===== src/rtl/cl_seq_div.sv =====
// cl_seq_div: sequential carry-less (GF(2)) polynomial divider.
// Divides a 2*DATA_WIDTH-bit dividend by a DATA_WIDTH-bit divisor using
// XOR long division, producing quotient and remainder.
//
// Optional build macro CL_SEQ_DIV_RADIX4_EN: when defined, the RUN state
// retires two dividend bits per cycle (two chained reduction steps), halving
// the RUN length. Results and DEG/FIN timing are identical in both builds.
//
// Handshake: start is sampled on a rising edge only while busy=0 (IDLE,
// which includes the done cycle). The accepting edge latches in_div_a and
// in_div_b; busy then stays high until the edge that raises done. done is a
// one-cycle pulse; out_quotient, out_remainder and div_by_zero are valid from
// that cycle and hold until the next operation's result is published.
module cl_seq_div #(
    parameter int DATA_WIDTH = 32
) (
    input  logic                      clk,
    input  logic                      rst,
    input  logic                      start,
    input  logic [2*DATA_WIDTH-1:0]   in_div_a,
    input  logic [DATA_WIDTH-1:0]     in_div_b,
    output logic                      busy,
    output logic                      done,
    output logic                      div_by_zero,
    output logic [2*DATA_WIDTH-1:0]   out_quotient,
    output logic [DATA_WIDTH-1:0]     out_remainder,
    output logic [1:0]                dbg_state
);

    localparam int QW    = 2 * DATA_WIDTH;
    localparam int DW_W  = (DATA_WIDTH > 1) ? $clog2(DATA_WIDTH) : 1;
    localparam int CNT_W = $clog2(QW);

`ifdef CL_SEQ_DIV_RADIX4_EN
    // Two bits per RUN cycle: DATA_WIDTH iterations.
    localparam logic [CNT_W-1:0] RUN_LAST = CNT_W'(DATA_WIDTH - 1);
`else
    // One bit per RUN cycle: 2*DATA_WIDTH iterations.
    localparam logic [CNT_W-1:0] RUN_LAST = CNT_W'(QW - 1);
`endif

    typedef enum logic [1:0] {
        S_IDLE = 2'd0,
        S_DEG  = 2'd1,
        S_RUN  = 2'd2,
        S_FIN  = 2'd3
    } state_t;

    state_t                 state_q, state_d;
    logic [QW-1:0]          a_q, a_d;          // dividend, shifted left as bits are consumed
    logic [DATA_WIDTH-1:0]  b_q, b_d;          // divisor
    logic [DATA_WIDTH-1:0]  r_q, r_d;          // working remainder
    logic [QW-1:0]          q_q, q_d;          // quotient, shifted in MSB first
    logic [DW_W-1:0]        d_q, d_d;          // deg(b)
    logic [CNT_W-1:0]       cnt_q, cnt_d;      // remaining RUN iterations
    logic                   dz_q, dz_d;        // divisor was zero
    logic                   done_q, done_d;
    logic                   div_by_zero_q, div_by_zero_d;
    logic [QW-1:0]          out_quotient_q, out_quotient_d;
    logic [DATA_WIDTH-1:0]  out_remainder_q, out_remainder_d;

    logic [DW_W-1:0]        deg_calc;
    logic [DATA_WIDTH:0]    step1;             // {quotient bit, next remainder}
`ifdef CL_SEQ_DIV_RADIX4_EN
    logic [DATA_WIDTH:0]    step2;
`endif

    // One XOR long-division step: bring down one dividend bit and subtract
    // (XOR) the divisor when the aligned bit at position deg(b) is set.
    // Because deg(r) < deg(b), the shifted value never exceeds DATA_WIDTH bits.
    function automatic logic [DATA_WIDTH:0] div_step(
        input logic [DATA_WIDTH-1:0] r,
        input logic                  a_bit,
        input logic [DATA_WIDTH-1:0] b,
        input logic [DW_W-1:0]       d
    );
        logic [DATA_WIDTH-1:0] t;
        t = {r[DATA_WIDTH-2:0], a_bit};
        if (t[d]) begin
            return {1'b1, t ^ b};
        end
        return {1'b0, t};
    endfunction

    // Priority encoder: index of the highest set bit of the latched divisor.
    always_comb begin
        deg_calc = '0;
        for (int k = 0; k < DATA_WIDTH; k++) begin
            if (b_q[k]) begin
                deg_calc = DW_W'(k);
            end
        end
    end

    // Reduction datapath for the current RUN cycle.
    always_comb begin
        step1 = div_step(r_q, a_q[QW-1], b_q, d_q);
`ifdef CL_SEQ_DIV_RADIX4_EN
        step2 = div_step(step1[DATA_WIDTH-1:0], a_q[QW-2], b_q, d_q);
`endif
    end

    // Next-state and register-update logic for the IDLE/DEG/RUN/FIN sequence.
    always_comb begin
        state_d         = state_q;
        a_d             = a_q;
        b_d             = b_q;
        r_d             = r_q;
        q_d             = q_q;
        d_d             = d_q;
        cnt_d           = cnt_q;
        dz_d            = dz_q;
        done_d          = 1'b0;
        div_by_zero_d   = div_by_zero_q;
        out_quotient_d  = out_quotient_q;
        out_remainder_d = out_remainder_q;

        case (state_q)
            S_IDLE: begin
                if (start) begin
                    a_d     = in_div_a;
                    b_d     = in_div_b;
                    r_d     = '0;
                    q_d     = '0;
                    cnt_d   = '0;
                    dz_d    = 1'b0;
                    state_d = S_DEG;
                end
            end
            S_DEG: begin
                if (b_q == '0) begin
                    // Quotient and remainder stay at the zeros cleared on accept.
                    dz_d    = 1'b1;
                    state_d = S_FIN;
                end else begin
                    d_d     = deg_calc;
                    cnt_d   = RUN_LAST;
                    state_d = S_RUN;
                end
            end
            S_RUN: begin
`ifdef CL_SEQ_DIV_RADIX4_EN
                r_d = step2[DATA_WIDTH-1:0];
                q_d = {q_q[QW-3:0], step1[DATA_WIDTH], step2[DATA_WIDTH]};
                a_d = {a_q[QW-3:0], 2'b00};
`else
                r_d = step1[DATA_WIDTH-1:0];
                q_d = {q_q[QW-2:0], step1[DATA_WIDTH]};
                a_d = {a_q[QW-2:0], 1'b0};
`endif
                if (cnt_q == '0) begin
                    state_d = S_FIN;
                end else begin
                    cnt_d = cnt_q - CNT_W'(1);
                end
            end
            S_FIN: begin
                out_quotient_d  = q_q;
                out_remainder_d = r_q;
                div_by_zero_d   = dz_q;
                done_d          = 1'b1;
                state_d         = S_IDLE;
            end
            default: begin
                state_d = S_IDLE;
            end
        endcase
    end

    // State and datapath registers; reset aborts any operation in flight.
    always_ff @(posedge clk or posedge rst) begin
        if (rst) begin
            state_q         <= S_IDLE;
            a_q             <= '0;
            b_q             <= '0;
            r_q             <= '0;
            q_q             <= '0;
            d_q             <= '0;
            cnt_q           <= '0;
            dz_q            <= 1'b0;
            done_q          <= 1'b0;
            div_by_zero_q   <= 1'b0;
            out_quotient_q  <= '0;
            out_remainder_q <= '0;
        end else begin
            state_q         <= state_d;
            a_q             <= a_d;
            b_q             <= b_d;
            r_q             <= r_d;
            q_q             <= q_d;
            d_q             <= d_d;
            cnt_q           <= cnt_d;
            dz_q            <= dz_d;
            done_q          <= done_d;
            div_by_zero_q   <= div_by_zero_d;
            out_quotient_q  <= out_quotient_d;
            out_remainder_q <= out_remainder_d;
        end
    end

    assign busy          = (state_q != S_IDLE);
    assign done          = done_q;
    assign div_by_zero   = div_by_zero_q;
    assign out_quotient  = out_quotient_q;
    assign out_remainder = out_remainder_q;
    assign dbg_state     = state_q;

endmodule


===== config.mk =====
export PLATFORM = ihp-sg13g2
export DESIGN_NAME = cl_seq_div
export DESIGN_NICKNAME = d
export VERILOG_FILES = /design/src/rtl/cl_seq_div.sv
export SDC_FILE = /design/constraint.sdc
export NUM_CORES = 1
export LEC_CHECK = 0
export BUFFER_PORTS_ARGS = -buffer_cell sg13g2_buf_2
export CORE_MARGIN = 20
export CORE_UTILIZATION = 60
export DETAILED_ROUTE_END_ITERATION = 12
export PLACE_DENSITY = 0.86
export SLEW_MARGIN = 20
export SYNTH_ARGS = -nofsm -noshare
export SYNTH_HDL_FRONTEND = slang
export SYNTH_SLANG_ARGS = --single-unit

===== constraint.sdc =====
create_clock -name clk -period 8.08 [get_ports clk]
set_input_delay 0 -clock clk [delete_from_list [all_inputs] [get_ports clk]]
set_output_delay 0 -clock clk [all_outputs]
set_load 0.03 [all_outputs]

* Word level (Yosys, flattened, before mapping)
Cells that the tools add are included.
** Storage, ports and cells
- Register bits :: 304
** Cells by class
- Add/subtract/negate cells :: 1
- Order comparisons :: 1
- Eq/ne operators :: 8
- Mux-type cells :: 54
- Bitwise operators :: 2
- Reduce and logical (&&, ||, !) cells :: 13
** Operator list (number)
- $pmux W64 S2 :: 2
- $mux W5 :: 30
- $mux W64 :: 2
- $mux W33 :: 2
- $pmux W32 S2 :: 1
- $logic_not A32 Y1 :: 1
- $mux W32 :: 1
- $xor A32 B32 Y32 :: 1
- $mux W6 :: 3
- $pmux W6 S3 :: 1
- $ne A2 B2 Y1 const B :: 5
- $pmux W2 S4 :: 1
- $reduce_and A2 Y1 :: 4
- $mux W1 :: 7
- $logic_not A6 Y1 :: 1
- $lt A5 B6 Y1 const B :: 1
- $reduce_bool A2 Y1 :: 3
- $sub A6 B1 Y6 const B :: 1
- $bmux W1 S5 :: 1
- $eq A2 B2 Y1 const B :: 2
- $mux W2 :: 2
- $reduce_and A4 Y1 :: 1
- $reduce_and A3 Y1 :: 1
- $reduce_bool A3 Y1 :: 1
- 4 further kinds :: 4

* Longest topological paths before layout
Gate-level depths: netlist (run 1).
- Word-level depth :: 31
- Depth in mapped cells :: 10
- Depth with buffers taken out :: 6

* Worst setup path after synthesis (run 1)
OpenSTA, ideal clock, no wires.
- Path type :: flip-flop to flip-flop
- From :: register d_q[2]
- To :: register r_q[10]
- Setup time :: 0.125 ns
- Arrival time :: 1.120 ns
- Data required time :: 7.955 ns
- Path slack :: 6.835 ns
- Cell stages (with the launch flop) :: 11
- Path buffers :: 4
- Clock period less this slack :: 1.245 ns
- Cell sequence :: dfrbpq_1 -> buf_8 -> buf_8 -> mux2_1 -> o21ai_1 -> nor4_1 -> nor4_2 -> buf_8 -> buf_8 -> or4_1 -> nand3_1
** Between the ends
- Cells in the longest elaborated chain, start to end :: 5
** Ends and longest elaborated chain
- start: declaration :: RTL line 54 : logic [DW_W-1:0] d_q, d_d;
- start signal: assignment :: RTL line 178 : d_q <= '0;
- start signal: assignment :: RTL line 191 : d_q <= d_d;
- $bmux W1 S5 :: RTL line 79 : if (t[d]) begin
- $mux W1 (not written as such) :: RTL line 79
- $mux W1 :: RTL line 79
- $mux W33 :: RTL line 82 : return {1'b0, t};
- $pmux W32 S2 :: RTL line 118 : case (state_q)
- end signal: assignment :: RTL line 189 : r_q <= r_d;
- end: declaration :: RTL line 52 : logic [DATA_WIDTH-1:0] r_q, r_d;
No other way between the ends. The select of a mux whose other input is x is not followed.
A chain may end at the register's enable or synchronous reset.

* Worst setup path in the final report (run 1)
- From :: register d_q[2]
- To :: register r_q[26]
The elaborated chain is that of the path after synthesis.

==> results of run 1 <==
-- synthesized netlist by cell type (5+ instances only) --
| cell type | instances | area, um2 |
|---|---|---|
| dfrbpq_1 | 304 | 14900 |
| and2_1 | 66 | 599 |
| nor4_1 | 9 | 98.0 |
| buf_8 | 8 | 189 |
| nor2_1 | 25 | 181 |
| nor4_2 | 8 | 174 |
| nor3_1 | 9 | 81.6 |
| buf_2 | 36 | 327 |
| or4_1 | 32 | 464 |
| mux2_1 | 148 | 2690 |
| nand2_1 | 80 | 581 |
| nor2b_1 | 37 | 336 |
| a21oi_1 | 73 | 662 |
| a22oi_1 | 98 | 1060 |
| o21ai_1 | 92 | 835 |
| inv_1 | 108 | 588 |
| buf_1 | 65 | 472 |
| nand2b_1 | 5 | 45.4 |
| nand3_1 | 71 | 644 |
-- critical path, cell delays in order, from the launching register on --
cell and delay [ns]:
dfrbpq_1 0.24, buf_1 0.23, mux2_1 0.21, nor3_1 0.11
nor4_1 0.10, nor4_2 0.23, buf_1 0.18, buf_1 0.16
buf_1 0.17, buf_1 0.16, buf_1 0.17, or4_1 0.12
nand3_1 0.07
-- metal layers --
metal / GRT usage (%) / routed length [um] / vias up
Metal1: - / - / 5500
Metal2: 31.7 / 29500 / 5378
Metal4: 0.471 / 2630 / 4
Metal5: 0 / 20 / -
Metal3: 16.3 / 21400 / 387
-- cells by family after synthesis --
| kind of cell | after synthesis | synth area share, % |
|---|---|---|
| AND/OR/NAND/NOR | 350 | 13.2 |
| flip-flops | 304 | 59.4 |
| AO/OA/AOI/OAI | 267 | 10.4 |
| buffers and inverters | 217 | 6.28 |
| multiplexers | 148 | 10.7 |
-- through the flow --
stage | setup slack, ns | power (mW) | util, % | hold slack (ns) | cells
6_report | 5.80 | 5.51 | 75.1 | 0.0243 | 1685
5_1_grt | 5.67 | 5.73 | 75.1 | 0.0115 | 1685
4_1_cts | 5.85 | 5.46 | 75.1 | 0.00689 | 1685
3_5_place_dp | 5.86 | 4.21 | 66.3 | 0.191 | 1540
3_3_place_gp | 5.97 | 4.15 | 66.3 | 0.192 | 1540
2_1_floorplan | 2.75 | 3.91 | - | 0.111 | 1286
-- repair_timing --
item / CTS / global route
gates resized for setup: 0 / 0
hold endpoints to repair: 96 / 0
hold buffers: 96 / 0
-- worst max-delay path by stage --
stage,startpoint,to,slack (ns)
after floorplan,rst,a_q[0],2.75
after global placement,d_q[2],r_q[30],5.97
after detailed placement,d_q[2],r_q[26],5.86
after CTS,d_q[2],r_q[30],5.85
after global routing,d_q[2],r_q[26],5.67
final,d_q[2],r_q[26],5.80
-- final cells by class --
class	instances	area share (%)
multi-input combinational	765	28.1
inverter	108	1.92
timing repair buffer	459	14.9
sequential	304	48.5
clock buffer	49	6.61
-- registers in the layout, indices dropped and copies added (netlist names), 2 cells and up --
register       flops
out_quotient      64
dbg_state          2
d_q                5
b_q               32
cnt_q              6
a_q               64
r_q               32
q_q               64
out_remainder     32
-- power by group --
part	switching, mW	internal, mW	total, mW
clock network	0.427	0.798	1.23
logic	0.806	0.594	1.40
registers	0.257	2.62	2.88
total	1.49	4.02	5.51
==> results.cfg, run 1 <==
[run_status]
run_status = completed

[synth]
netlist-cell-type-count = 26
synthCells = 1286
syn-cell-area_mm2 = 0.0251
synthFlopType = dfrbpq_1
ys_ff_latch = 304
syn_avg_cell_area_um2 = 19.5
yosysWarnings = 1
ys_seq_area_share_pct = 59.4
synth_fp_nets = 1385

[finish]
syn_to_final_growth_pct = 22.3
fill_cells = 1489
regArea_mm2 = 0.0149
layout-drive-gt1-share_pct = 15.3
final_area_mm2 = 0.0307
fin_nets = 1784
layout_commonest_cell = dfrbpq_1
multiInputGateArea_mm2 = 0.00861
diodes = 0
mostFrequentLayoutCells = 304 x dfrbpq_1, 199 x buf_2, 164 x buf_1

[worst_setup_path]
worstPathArrival_ns = 2.45
start_kind = flip-flop
worst-r2r-cell-count = 12
regToRegSetupSlack_ns = 5.80
worstPathRequired_ns = 8.26
path_class = reg -> reg
reg2reg_from = d_q[2]
end_kind = flip-flop
cp_max_fo = 8
worst_r2r_endpoint = r_q[26]

[place]
routabilityCongestion = 0.544
hpwl_mm = 35.8
dpl_cell_area_mm2 = 0.0271
io_buffer_count = 199

[floorplan]
initial_core_util_pct = 61.3
ioPinCount = 200
core_mm2 = 0.0409
fp.dieH_um = 244
die_w_um = 244
fp.dieArea_mm2 = 0.0597
num_rows = 53
tapCellCount = 0

[global_routing]
antenna_found_initial = 0
grt_pass1_wl_mm = 81.7
grt_pass1_vias = 11200
grt_max_degree = 9
grt.total_usage_pct = 11.7
grt-ovfl-total = 0

[min_path]
hold_start = start
hold_path_class = in -> reg
holdPathStages = 4
holdPathEnd = dbg_state[0]

[clock_tree]
h-tree-depth = 3
clockRootBuffer = buf_8
cts.sinks = 304
clk_path_buf_depth = 3
clk_latency_ns = 0.30
cts_setup_buffers = 0
numCtsBuffers = 47
clk_pin_slew_ns = 0.03
cts_tree = built

[run]
max-cap-violations = 0

[sta]
finalClockSkew_ns = 0.0102
period_minus_slack_ns = 2.28
setup_viol = 0
fin_crit_sh_pct = 28.2
setup_tns_ns = 0
rsz0062_at_grt = false
slew_headroom_pct = 84.0
hold_violations = 0
fmax_mhz = 439
slew_viol_final = 0
tightest_slew_ns = 0.400
drv_fanout = 0

[drt]
routed-via-count = 11300
route.antenna.remaining_nets = 0
route.detailed.drc = 0
drt_iter0_markers = 858
routedWlPerCell_um = 31.7
drtPass1Iterations = 5
wl_mm = 53.5
viasPerCell = 6.69

[power_and_ir_drop]
powerDensity_mw_per_mm2 = 180
power.leakage_nw = 918
ir_worst_vdd_mv = 2.17
No activity file was read; power rests on OpenSTA's default activity.
==> inputs of run 2 (changes only) <==
ABC_AREA = 1   (was unset)
CORE_UTILIZATION = 57   (was 60)
PLACE_DENSITY = 0.82   (was 0.86)
clock period = 2.26 ns   (was 8.08 ns; I/O delays follow)
==> run 2 against run 1 <==
Compared with the run above: utilization decreased by 2.7 points; power increased to 3.5 times the previous value; via count grew 5.9%; worst setup slack got worse by 5.4 ns; routed wire length decreased by 3.5%; non-clock buffer count up 18; critical path type unchanged; critical endpoint unchanged.
==> results.cfg, run 2 <==
[sta]
rsz0062_at_grt = false
setup_tns_ns = 0
fmax_mhz = 537
slew_viol_final = 0
fin_crit_sh_pct = 82.4
tightest_slew_ns = 0.314
setup_viol = 0
slew_headroom_pct = 87.5
period_minus_slack_ns = 1.86
drv_fanout = 0
finalClockSkew_ns = 0.0103
hold_violations = 0

[floorplan]
die_w_um = 248
ioPinCount = 200
tapCellCount = 0
fp.dieH_um = 248
initial_core_util_pct = 58.2
core_mm2 = 0.0424
fp.dieArea_mm2 = 0.0616
num_rows = 54

[finish]
regArea_mm2 = 0.0149
mostFrequentLayoutCells = 309 x o21ai_1, 304 x dfrbpq_1, 254 x nand2_1
fin_nets = 2025
multiInputGateArea_mm2 = 0.00805
syn_to_final_growth_pct = 24.2
final_area_mm2 = 0.0307
fill_cells = 1803
layout-drive-gt1-share_pct = 15.1
diodes = 0
layout_commonest_cell = o21ai_1

[place]
dpl_cell_area_mm2 = 0.0271
hpwl_mm = 36.8
routabilityCongestion = 0.537
io_buffer_count = 199

[run_status]
run_status = completed

[drt]
drtPass1Iterations = 5
viasPerCell = 6.20
route.antenna.remaining_nets = 0
routed-via-count = 11900
wl_mm = 51.6
route.detailed.drc = 0
routedWlPerCell_um = 26.8
drt_iter0_markers = 740

[worst_setup_path]
path_buf_inv = 4
slowest_delay_ns = 0.26
cp_slowest_cell = dfrbpq_1
path_common_cell = o21ai_1
path_class = reg -> reg
path_cells = inv_2 -> buf_1 -> o21ai_1 -> a21oi_1 -> o21ai_1 -> nand3_1 -> nand3_1 -> nand2_2 -> buf_1 -> buf_1 -> o21ai_1 -> nand3_1 -> o21ai_1
worstPathArrival_ns = 2.04
crit_family = buffers and inverters
cp_max_fo = 8
start_kind = flip-flop
end_kind = flip-flop
worstPathRequired_ns = 2.44

[synth]
syn-cell-area_mm2 = 0.0247
synth_fp_nets = 1589
ys_seq_area_share_pct = 60.3
netlist-cell-type-count = 32
synthFlopType = dfrbpq_1
yosys-top-cells-count = 309 x o21ai_1, 304 x dfrbpq_1, 254 x nand2_1
syn_avg_cell_area_um2 = 16.6
synth_most_common_cell = o21ai_1
synth_area_leader_cell = dfrbpq_1
synthCells = 1490
ys_ff_latch = 304
yosysWarnings = 1
synth.top_cell.area_share_pct = 60.3
synthTopCellsByArea = dfrbpq_1 60%, o21ai_1 11%, nand2_1 7.5%, a21oi_1 4.5%, inv_1 3.5%

[power_and_ir_drop]
power.leakage_nw = 988
ir_worst_vdd_mv = 17.7
powerDensity_mw_per_mm2 = 620

[clock_tree]
clk_path_buf_depth = 3
clockRootBuffer = buf_8
clk_pin_slew_ns = 0.03
cts_tree = built
hold_buffers = 96
h-tree-depth = 3
cts.sinks = 304
cts_setup_buffers = 0
post_cts_resized = 0
numCtsBuffers = 47
clk_latency_ns = 0.31

[global_routing]
grt-ovfl-total = 0
grt_pass1_wl_mm = 80.3
grt.total_usage_pct = 10.9
antenna_found_initial = 0
grt_pass1_vias = 11800
grt_max_degree = 9

[run]
max-cap-violations = 0

[min_path]
hold_path_class = in -> reg
## run 2: path summary, 6_finish.rpt
| kind | from | end | slack, ns | cells after the start |
|---|---|---|---|---|
| worst max-delay path | d_q[2] | r_q[26] | 0.40 | 13 |
| worst min-delay path | in_div_a[63] | a_q[63] | 0.03 | 4 |
| worst max register to register | d_q[2] | r_q[26] | 0.40 | 13 |
| worst min register to register | q_q[11] | q_q[12] | 0.28 | 2 |
| max in group asynchronous | rst | out_quotient[39] | 1.44 | 6 |
| min in group asynchronous | rst | q_q[20] | 0.14 | 3 |
## run 2: routing by layer
metal,track usage [%],wire (um)
Metal3,16.4,22000
Metal5,0,20
Metal4,0.256,2090
Metal2,28.1,27500
## run 2: power by group
| part | switching (mW) | total, mW | internal, mW |
|---|---|---|---|
| Sequential | 0.511 | 9.81 | 9.30 |
| Clock | 1.51 | 4.37 | 2.85 |
| Combinational | 3.14 | 4.83 | 1.69 |
## run 2: worst reg2reg max path: cells and delay by family (launching register included)
family / cells / stage delay, ns
simple gates: 4 / 0.36
flops: 1 / 0.26
compound gates: 5 / 0.48
buf+inv: 4 / 0.62
## run 2: cell families (layout without fill, tap and decap cells)
family,after synthesis,in the layout,share of synthesized area (%)
AND/OR/NAND/NOR,472,472,15.6
flip-flops,304,304,60.3
multiplexers,7,7,0.521
buffers and inverters,263,699,7.13
AO/OA/AOI/OAI,442,442,16.3
XOR/XNOR,2,2,0.118
## run 2: through the flow
stage / total power [mW] / cells / hold WS [ns] / utilization (%) / worst slack, ns
6_report: 19.0 / 1926 / 0.0306 / 72.3 / 0.399
5_1_grt: 19.9 / 1926 / 0.0242 / 72.3 / 0.256
4_1_cts: 19.0 / 1926 / 0.0123 / 72.3 / 0.460
3_5_place_dp: 14.4 / 1781 / 0.168 / 63.8 / 0.501
3_3_place_gp: 14.2 / 1781 / 0.167 / 63.8 / 0.578
2_1_floorplan: 13.0 / 1490 / 0.0994 / - / 0.727
## run 2: cell type report
class / count / area share, %
Sequential cell: 304 / 48.5
Multi-Input combinational cell: 923 / 26.2
Timing Repair Buffer: 477 / 15.3
Clock buffer: 49 / 6.61
Inverter: 173 / 3.27
==> inputs of run 3 (changes only) <==
ABC_AREA = 0   (was 1)
CORE_UTILIZATION = 52   (was 57)
PLACE_DENSITY = 0.79   (was 0.82)
clock period = 1.7 ns   (was 2.26 ns; I/O delays follow)
==> run 3 against run 2 <==
Compared with the run above: final cell count down 11%; highest routed layer is now Metal4; global-route usage down 0.61 points; sequential share of layout area down 0.62 points; register-to-register slack worse by 0.29 ns; sequential power up 39%; worst setup slack worse by 0.29 ns; count of clock-buffer cells in the layout unchanged.
==> results.cfg, run 3 (synthesis results as in run 1) <==
[floorplan]
ioPinCount = 200
core_mm2 = 0.0473
num_rows = 57
tapCellCount = 0
fp.dieArea_mm2 = 0.0674
die_w_um = 260
initial_core_util_pct = 53.1
fp.dieH_um = 260

[clock_tree]
cts_tree = built
cts_setup_buffers = 0
h-tree-depth = 3
clockRootBuffer = buf_8
clk_pin_slew_ns = 0.03
clk_latency_ns = 0.31
numCtsBuffers = 47
cts.sinks = 304
clk_path_buf_depth = 3

[sta]
period_minus_slack_ns = 1.59
finalWorstSetupSlack_ns = 0.111
rsz0062_at_grt = false
holdWs_ns = 0.131
slew_headroom_pct = 87.8
finalClockSkew_ns = 0.0140
tightest_slew_ns = 0.306
drv_fanout = 0
setup_viol = 0
hold_violations = 0
fmax_mhz = 629
fin_crit_sh_pct = 93.5
setup_tns_ns = 0
slew_viol_final = 0

[drt]
routed-via-count = 11200
routedWlPerCell_um = 31.1
drtPass1Iterations = 5
drt_iter0_markers = 827
viasPerCell = 6.50
metal2_length_mm = 29.1
wl_mm = 53.5
wl_metal4_mm = 2.04
route.antenna.remaining_nets = 0
wl_metal3_mm = 22.3
route.detailed.drc = 0

[global_routing]
grt_pass1_wl_mm = 82.7
grt_pass1_vias = 11400
grt_max_degree = 9
grt-ovfl-total = 0
antenna_found_initial = 0
grt.total_usage_pct = 10.2

[worst_setup_path]
path_cells = buf_4 -> mux2_1 -> nor3_1 -> nor4_1 -> nor4_2 -> buf_2 -> buf_2 -> or4_1 -> nand3_1
regToRegSetupSlack_ns = 0.11
cp_slowest_cell = dfrbpq_1
cp_max_fo = 8
worstPathArrival_ns = 1.76
worst_r2r_endpoint = r_q[3]
path_common_cell = buf_2
slowest_delay_ns = 0.23
crit_family = simple AND/OR/NAND/NOR gates
worstPathRequired_ns = 1.87
path_buf_inv = 3
reg2reg_from = d_q[2]
path_class = reg -> reg
start_kind = flip-flop
worst-r2r-cell-count = 9
end_kind = flip-flop

[power_and_ir_drop]
power.leakage_nw = 1290
ir_worst_vdd_mv = 11.8
powerDensity_mw_per_mm2 = 852
fin_total_pwr_mw = 26.5

[finish]
diodes = 0
layout_commonest_cell = dfrbpq_1
syn_to_final_growth_pct = 23.9
mostFrequentLayoutCells = 304 x dfrbpq_1, 225 x buf_2, 164 x buf_1
layout-drive-gt1-share_pct = 17.0
fin_nets = 1818
final_cells = 1719

[place]
placedCellCount = 1573
post-place-ws_ns = 0.0930
io_buffer_count = 199
hpwl_mm = 37.8
routabilityCongestion = 0.561

[min_path]
hold_path_class = in -> async

[run]
max-cap-violations = 0

[run_status]
run_status = completed
[run 3: cell types whose count changed in the layout (fill, tap and decap cells not counted), sizes merged, moves of 35 or more]
cell    change
nand2b     -61
nor2b      +35
mux2      +141
a22oi      +91
inv        -65
and2       +66
o21ai     -217
a21oi      -47
nand2     -185
[run 3: per-stage QoR]
stage                     util (%)  area [um2]
after floorplan                  -       25100
final                         65.7       31100
after global routing          65.7       31100
after global placement        58.1       27400
after detailed placement      58.1       27400
after CTS                     65.7       31100
[run 3: worst min-delay path: cells and delay by family]
kind / cells / cell delay (ns)
buffers and inverters: 3 / 0.31
[run 3: report_power, final]
group	total [mW]	switching, mW	internal (mW)
clock network	5.83	2.04	3.79
logic	7.01	3.95	3.06
registers	13.6	1.17	12.5
[run 3: final cells by class]
cell class,instances,area (um2)
repair buffers,493,4950
fillers,2017,16200
multi-input cells,765,8610
inverters,108,593
flip-flops and latches,304,14900
clock buffers,49,2030
[run 3: worst max path at each step]
stage	startpoint	end	cells after the start
floorplan	rst	a_q[0]	1
global placement	d_q[2]	r_q[5]	9
detailed placement	d_q[2]	r_q[3]	9
CTS	d_q[2]	r_q[3]	9
global route	d_q[2]	r_q[2]	9
finish	d_q[2]	r_q[3]	9
[run 3: routing by layer]
layer | global-route usage [%] | share of wire [%] | up-vias
Metal5 | 0 | 0 | -
Metal4 | 0.326 | 3.8 | 0
Metal3 | 15.0 | 42 | 339
Metal2 | 27.0 | 54 | 5253
Metal1 | - | - | 5573
[run 3: timing repair]
item | in CTS | in global routing
hold endpoints to repair | 97 | 0
setup endpoints to repair | 0 | 16
hold buffers | 97 | 0
gates resized for setup | 0 | 5
